`config.mk`:
```
export PLATFORM = asap7
export DESIGN_NAME = mux8_scan_ctrl
export DESIGN_NICKNAME = d
export VERILOG_FILES = /design/src/rtl/mux8_scan_ctrl.sv
export SDC_FILE = /design/constraint.sdc
export NUM_CORES = 1
export LEC_CHECK = 0
export BUFFER_PORTS_ARGS = -buffer_cell BUFx2_ASAP7_75t_R
export CELL_PAD_IN_SITES_DETAIL_PLACEMENT = 1
export CELL_PAD_IN_SITES_GLOBAL_PLACEMENT = 2
export CORE_AREA = 1.5 1.5 10.7 10.9
export CORNER = WC
export CTS_BUF_LIST = BUFx16f_ASAP7_75t_R
export DETAILED_ROUTE_END_ITERATION = 12
export DIE_AREA = 0 0 12.2 12.4
export PLACE_DENSITY_LB_ADDON = 0.1
export SYNTH_ARGS = -nofsm -noshare
export SYNTH_HDL_FRONTEND = slang
export SYNTH_SLANG_ARGS = --single-unit
```
`constraint.sdc`:
```
# times in ps, capacitances in fF
create_clock -name clk -period 700 [get_ports clk]
set_clock_uncertainty 20 [all_clocks]
set_input_delay 35 -clock clk [delete_from_list [all_inputs] [get_ports clk]]
set_output_delay 35 -clock clk [all_outputs]
set_load 2 [all_outputs]
```
`src/rtl/mux8_scan_ctrl.sv`:
```
// mux8_scan_ctrl: walks the enabled 8:1 mux channels, dwells, samples and snapshots them.
module mux8_scan_ctrl #(
    parameter int DWELL = 4,
    parameter int CW    = 8
) (
    input  logic       clk,
    input  logic       rst_n,
    input  logic       start,
    input  logic       stop,
    input  logic       mode,
    input  logic [7:0] ch_mask,
    input  logic       mux_out,
    output logic [2:0] sel,
    output logic [7:0] sample_vec,
    output logic       done,
    output logic       busy
);
    typedef enum logic {IDLE, SCAN} state_t;
    localparam logic [CW-1:0] RELOAD = CW'(DWELL - 1);
    state_t        state, nxt_state;
    logic [CW-1:0] cnt, nxt_cnt;
    logic [2:0]    nxt_sel;
    logic [7:0]    mask_q, nxt_mask, shadow, nxt_shadow, nxt_vec, cap, hi;
    logic          nxt_done;
    function automatic logic [2:0] lowest(input logic [7:0] m);
        lowest = 3'd0;
        for (int i = 7; i >= 0; i--)
            if (m[i]) lowest = 3'(i);
    endfunction
    always_ff @(posedge clk or negedge rst_n) begin
        if (!rst_n) begin
            state      <= IDLE;
            sel        <= 3'd0;
            cnt        <= '0;
            mask_q     <= 8'd0;
            shadow     <= 8'd0;
            sample_vec <= 8'd0;
            done       <= 1'b0;
        end else begin
            state      <= nxt_state;
            sel        <= nxt_sel;
            cnt        <= nxt_cnt;
            mask_q     <= nxt_mask;
            shadow     <= nxt_shadow;
            sample_vec <= nxt_vec;
            done       <= nxt_done;
        end
    end
    always_comb begin
        hi         = mask_q & (8'hFE << sel);
        cap        = (shadow & ~(8'd1 << sel)) | ({7'd0, mux_out} << sel);
        nxt_state  = state;
        nxt_sel    = sel;
        nxt_cnt    = cnt;
        nxt_mask   = mask_q;
        nxt_shadow = shadow;
        nxt_vec    = sample_vec;
        nxt_done   = 1'b0;
        if (state == IDLE) begin
            if (!stop && start && ch_mask != 8'd0) begin
                nxt_state  = SCAN;
                nxt_mask   = ch_mask;
                nxt_shadow = 8'd0;
                nxt_sel    = lowest(ch_mask);
                nxt_cnt    = RELOAD;
            end else if (!stop && start) begin
                nxt_done = 1'b1;
                nxt_vec  = 8'd0;
            end
        end else if (stop) begin
            nxt_state = IDLE;
        end else if (cnt != '0) begin
            nxt_cnt = cnt - 1'b1;
        end else if (hi != 8'd0) begin
            nxt_shadow = cap;
            nxt_sel    = lowest(hi);
            nxt_cnt    = RELOAD;
        end else begin
            // sweep end: publish snapshot, then either rearm from the live mask or retire
            nxt_vec    = cap & mask_q;
            nxt_done   = 1'b1;
            nxt_shadow = cap;
            if (mode && ch_mask != 8'd0) begin
                nxt_mask   = ch_mask;
                nxt_shadow = 8'd0;
                nxt_sel    = lowest(ch_mask);
                nxt_cnt    = RELOAD;
            end else begin
                nxt_state = IDLE;
                if (mode) begin
                    nxt_mask   = ch_mask;
                    nxt_shadow = 8'd0;
                end
            end
        end
    end
    always_comb busy = (state == SCAN);
endmodule

```
==> run_results.csv, run 1 <==
group,metric,value,unit
job,maxCapViolCount,0,
critical_path,crit_start,"sel[2]",
floorplan,die_x,12.2,um
floorplan,rows,34,
clocking,cts_setup_buffers,0,
routing,drc_errors,0,
finish,antenna_cells,0,
place,hpwlAfterDp,559,um
finish,post-route-util,46.3,%
clocking,cts_buffer_depth,2,
synthesis,synth-seq-cells,37,
critical_path,worst_r2r_path_depth,7,
global_route,grt_use_total,5.94,%
critical_path,cp_cell_sequence,"INVx2 -> AND2x2 -> OA211x2 -> AOI21x1 -> OR3x1 -> OR4x1 -> OAI21x1",
place,place.gp.congestion,0.558,
global_route,grt_max_degree,38,
critical_path,reg2reg_slack,114,ps
critical_path,cp-end-kind,"flop",
sta,worstMarginPinSlew,248,ps
critical_path,setup.worst_path.class,"reg -> reg",
finish,drive_above_1_share,26.1,%
sta,slew_headroom,22.6,%
critical_path,cp.arrival,587,ps
routing,vias,2315,
sta,period_minus_slack,586,ps
floorplan,initial_utilization,38.6,%
synthesis,syn_area_per_cell,0.140,um^2
critical_path,endpoint,"sample_vec[1]",
sta,finalSetupViolations,0,
floorplan,coreArea,84.3,um^2
critical_path,rr_startpoint,"sel[2]",
clocking,clkSlewWorstSetupHoldPaths,16,ps
sta,holdWs,2.83,ps
min_path,hp-class,"in -> reg",
clocking,cts_max_level,2,
synthesis,synthTopCellsByArea,"DFFASRHQNx1, OA21x2, AO21x1, OAI21x1, OR4x1",
critical_path,worst_ep_required_time,701,ps
routing,wirelength_m2,299,um
sta,fmax,1710,MHz
routing,drtAntennaViolNets,0,
synthesis,netlist_instances,233,
place,placed_area,37.0,um^2
synthesis,ys_top_cells_by_count,"DFFASRHQNx1, INVx1, AO21x1",
outcome,outcome,"complete, no violations",
critical_path,slowest_delay,154,ps
synthesis,synth.top_cell.area_share,43.1,%
synthesis,async_flop_share,100,%
synthesis,seq_area_frac_synth,43.1,%
routing,vias_per_cell,6.38,
routing,drt-total-wl,716,um
finish,fillers,581,
routing,drtIter0Drc,67,
critical_path,r2r_end,"sample_vec[1]",
routing,firstDrtPassIters,2,
routing,dr_wl_m3,356,um
floorplan,die-area,151,um^2
critical_path,start_kind,"flop",
synthesis,syn_area,32.6,um^2
pwr,p_per_area,4620,mW/mm^2
global_route,overflow,0,
place,dp_slack,120,ps
finish,final_area,39.0,um^2
synthesis,ys_types,32,
global_route,first_global_vias,2204,
global_route,grt_pass1_wl,1140,um
clocking,clk_latency,56,ps
floorplan,die_h,12.4,um
clocking,numCtsBuffers,5,
sta,fin_ws,114,ps
sta,grt_setup_unrepaired,"no",
finish,final_nets,308,
clocking,cts.sinks,37,
sta,timing.final.crit_share,83.7,%
synthesis,yosysTopAreaCell,"DFFASRHQNx1",
finish,area_delta_synth_final,19.7,%
critical_path,crit_path_max_fanout,12,
synthesis,synth_ff_type,"DFFASRHQNx1",
synthesis,ys_warn_count,1,
routing,routed.top_layer,"M5",
floorplan,boundaryPins,27,
synthesis,synth.most_common_cell,"DFFASRHQNx1",
routing,wl_per_cell,1.97,um
clocking,cts_root_buf,"BUFx16f",
sta,finalSetupTns,0,ps
clocking,cts_tree,"done",
place,port_buffers,26,
pwr,p_leak,379,nW
sta,drv_slew,0,
sta,hold_viol_final,0,
routing,wl_m4,45,um
pwr,max-vdd-ir-drop,1.41,mV
critical_path,slowest_stage,"DFFASRHQNx1",
## logic make-up after synthesis
logic type / synth area share [%]
flops: 43.1
simple gates: 22.3
compound gates: 27.0
buf+inv: 7.39
other cells: 0.134
## per-layer routing
layer,vias to the layer above,global-route usage [%]
M1,893,-
M2,1320,12.9
M3,86,12.5
M6,0,0
M4,16,1.99
M5,0,1.48
M7,-,0
## area by class of cell
type	instances	area, um^2	share of cell area, %
sequential	37	14.0	36.0
multi-input combinational	155	16.1	41.2
tap	68	1.98	5.09
clock inverter	3	0.204	0.524
inverter	29	1.36	3.48
timing repair buffer	29	2.11	5.42
tie	37	1.62	4.15
clock buffer	5	1.60	4.11
## power by group
part           switching, mW  internal [mW]
clock                 0.0211         0.0396
combinational         0.0284         0.0259
sequential            0.0142         0.0505
## worst min path at each step
stage / startpoint / endpoint / slack, ps / depth (start not counted)
6_report: ch_mask[5] / mask_q[5] / 3 / 2
5_1_grt: ch_mask[5] / mask_q[5] / 3 / 2
4_1_cts: ch_mask[5] / mask_q[5] / 2 / 2
3_5_place_dp: ch_mask[4] / mask_q[4] / 58 / 2
3_3_place_gp: ch_mask[4] / mask_q[4] / 58 / 2
2_1_floorplan: rst_n / busy / -13 / 0
## sequential cells by signal (all words and copies together) (netlist names)
register / flops
busy: 1
done: 1
sel: 3
shadow: 8
cnt: 8
mask_q: 8
sample_vec: 8
## timing repair
| action | in CTS | in global routing |
|---|---|---|
| endpoints found under the hold margin | 2 | 0 |
| hold buffers | 2 | 0 |
| resized for setup | 0 | 0 |
## critical path: cells and delay by family, from the launching register on
family / cells / cell delay (ps)
compound gates: 3 / 96
buf+inv: 1 / 59
simple gates: 3 / 218
flops: 1 / 154
## layout by cell type, fill, tap and decap left out, drive strengths merged
master     instances
AOI211             3
TIEHI             37
AND4               2
AO221              1
INV               32
NOR3               1
AO32               1
DFFASRHQN         37
OR3               13
NAND2             14
AND2               7
OA211              2
OA22               1
BUF               34
OAI21             14
OAI22              9
OR2                2
OA21              19
AND5               1
OR4               13
AO21              22
AND3               6
NOR2              17
AOI21              7
## stage by stage
| stage | total power [mW] | instances |
|---|---|---|
| floorplan | 0.109 | 269 |
| global placement | 0.120 | 353 |
| detailed placement | 0.120 | 353 |
| CTS | 0.181 | 363 |
| global route | 0.186 | 363 |
| finish | 0.180 | 363 |
(Power assumes the default switching activity.)
==> run 2, diff against run 1 <==
--- a/config.mk
+++ b/config.mk
@@ -8,11 +8,11 @@
 export BUFFER_PORTS_ARGS = -buffer_cell BUFx2_ASAP7_75t_R
 export CELL_PAD_IN_SITES_DETAIL_PLACEMENT = 1
 export CELL_PAD_IN_SITES_GLOBAL_PLACEMENT = 2
-export CORE_AREA = 1.5 1.5 10.7 10.9
+export CORE_AREA = 1.5 1.5 11.2 11.4
 export CORNER = WC
 export CTS_BUF_LIST = BUFx16f_ASAP7_75t_R
 export DETAILED_ROUTE_END_ITERATION = 12
-export DIE_AREA = 0 0 12.2 12.4
+export DIE_AREA = 0 0 12.7 12.9
 export PLACE_DENSITY_LB_ADDON = 0.1
 export SYNTH_ARGS = -nofsm -noshare
 export SYNTH_HDL_FRONTEND = slang
==> constraint.sdc (replaced) <==
# times in ps, capacitances in fF
create_clock -name clk -period 490 [get_ports clk]
set_clock_uncertainty 20 [all_clocks]
set_input_delay 24.5 -clock clk [delete_from_list [all_inputs] [get_ports clk]]
set_output_delay 24.5 -clock clk [all_outputs]
set_load 2 [all_outputs]
==> run_results.csv, run 2 (synthesis results as in run 1) <==
group,metric,value,unit
routing,wl_per_cell,1.86,um
floorplan,die-area,164,um^2
outcome,violations,"negative setup slack",
clocking,numCtsBuffers,5,
floorplan,coreArea,94.0,um^2
routing,drc_errors,0,
critical_path,cp.arrival,497,ps
routing,drt-total-wl,797,um
place,placed_area,41.2,um^2
global_route,overflow,0,
clocking,cts_root_buf,"BUFx16f",
finish,antenna_cells,0,
routing,wl_m4,47,um
job,maxCapViolCount,0,
floorplan,initial_utilization,34.7,%
sta,drv_slew,0,
finish,fillers,659,
sta,hold_viol_final,0,
critical_path,cp_cell_sequence,"BUFx3 -> NOR2x1 -> AO21x1 -> OA211x2 -> AND4x1 -> AO21x2 -> INVx3 -> OA211x2 -> AOI21x1",
place,port_buffers,26,
sta,period_minus_slack,493,ps
global_route,grt_pass1_wl,1290,um
critical_path,setup.worst_path.class,"reg -> reg",
sta,fmax,2030,MHz
place,place.gp.congestion,0.541,
routing,drtIter0Drc,59,
min_path,hp-class,"in -> async",
sta,timing.final.crit_share,101,%
sta,worstMarginPinSlew,187,ps
clocking,cts_tree,"done",
critical_path,worst_ep_required_time,493,ps
place,dp_slack,-23.9,ps
global_route,grt_max_degree,29,
critical_path,crit_path_max_fanout,5,
sta,grt_setup_unrepaired,"yes",
pwr,max-vdd-ir-drop,1.93,mV
critical_path,start_kind,"flop",
place,hpwlAfterDp,616,um
finish,area_delta_synth_final,36.7,%
clocking,clkSlewWorstSetupHoldPaths,17,ps
clocking,clk_latency,57,ps
finish,layout_common_cells,"BUFx2, DFFASRHQNx1, TIEHIx1, INVx1, AO21x1",
critical_path,reg2reg_slack,-3,ps
finish,final_common_cell,"BUFx2",
outcome,outcome,"finished with violations",
floorplan,die_x,12.7,um
global_route,first_global_vias,2527,
pwr,finalPower,288,uW
pwr,p_per_area,6460,mW/mm^2
routing,wirelength_m2,335,um
critical_path,crit_buf_inv,2,
finish,post-route-util,47.4,%
critical_path,slowest_stage,"DFFASRHQNx1",
sta,slew_headroom,41.6,%
routing,vias,2643,
clocking,cts_buffer_depth,2,
sta,holdWs,7.32,ps
finish,final_nets,370,
pwr,p_leak,479,nW
routing,dr_wl_m3,401,um
routing,vias_per_cell,6.16,
floorplan,rows,36,
clocking,cts_max_level,2,
floorplan,die_h,12.9,um
finish,drive_above_1_share,40.3,%
clocking,cts.sinks,37,
sta,finalSetupViolations,1,
finish,final_area,44.5,um^2
global_route,grt_use_total,6.14,%
sta,fin_ws,-3.17,ps
floorplan,boundaryPins,27,
critical_path,slowest_delay,100,ps
routing,drtAntennaViolNets,0,
critical_path,cpMostUsedCell,"OA211x2",
critical_path,crit_family,"compound AO/OA/AOI/OAI gates",
routing,firstDrtPassIters,2,
critical_path,cp-end-kind,"flop",
-- run 2: cell types whose count changed in the layout (fill, tap and decap cells not counted), moves of 2 or more --
cell and delta:
BUFx2 +48, BUFx6f +7, BUFx3 +5, INVx5 +2
OR3x2 +2
-- run 2: worst paths after layout --
kind / startpoint / endpoint / depth (start not counted)
max in group asynchronous: rst_n / sample_vec[0] / 3
worst max-delay path: sel[1] / cnt[5] / 9
worst min-delay path: rst_n / shadow[3] / 2
worst max register to register: sel[1] / cnt[5] / 9
worst min register to register: sample_vec[3] / sample_vec[3] / 1
min in group clk: stop / cnt[2] / 3
-- run 2: per-layer routing --
layer	track usage (%)	part of all wire [%]
M2	13.9	42
M3	12.8	50
M4	1.82	5.9
M5	1.18	1.6
M6	0	0
M7	0	0
-- run 2: where the power goes --
group          total, mW  internal (mW)  switching [mW]
sequential        0.0825         0.0720          0.0104
clock             0.0904         0.0575          0.0329
combinational      0.115         0.0566          0.0577
total              0.288          0.186           0.101
-- run 2: cell type report --
cell class,instances,area (um^2),area share [%]
clock buffer,5,1.60,3.60
clock inverter,3,0.262,0.590
inverter,29,1.36,3.05
multi-input combinational,156,16.3,36.7
sequential,37,14.0,31.5
tap,72,2.10,4.72
tie,37,1.62,3.64
timing repair buffer,90,7.19,16.2
-- run 2: per-stage QoR --
step | setup TNS, ps | cells
floorplan | -312 | 269
global placement | -230 | 404
detailed placement | -369 | 404
CTS | 0 | 426
global route | -119 | 429
finish | -3.17 | 429
-- run 2: timing repair --
action                                  4_1_cts  5_1_grt
endpoints found under the hold margin        34        0
resized for setup                             7        2
gates cloned                                  1        0
hold buffers                                  8        0
pin swaps                                     7       14
endpoints found under the setup margin       25       14
setup buffers                                 5        3
-- run 2: worst reg2reg max path, stage delays in order (launching register included) --
cell         delay [ps]
DFFASRHQNx1         100
BUFx3                39
NOR2x1               23
AO21x1               34
OA211x2              51
AND4x1               55
AO21x2               44
INVx3                20
OA211x2              57
AOI21x1              19
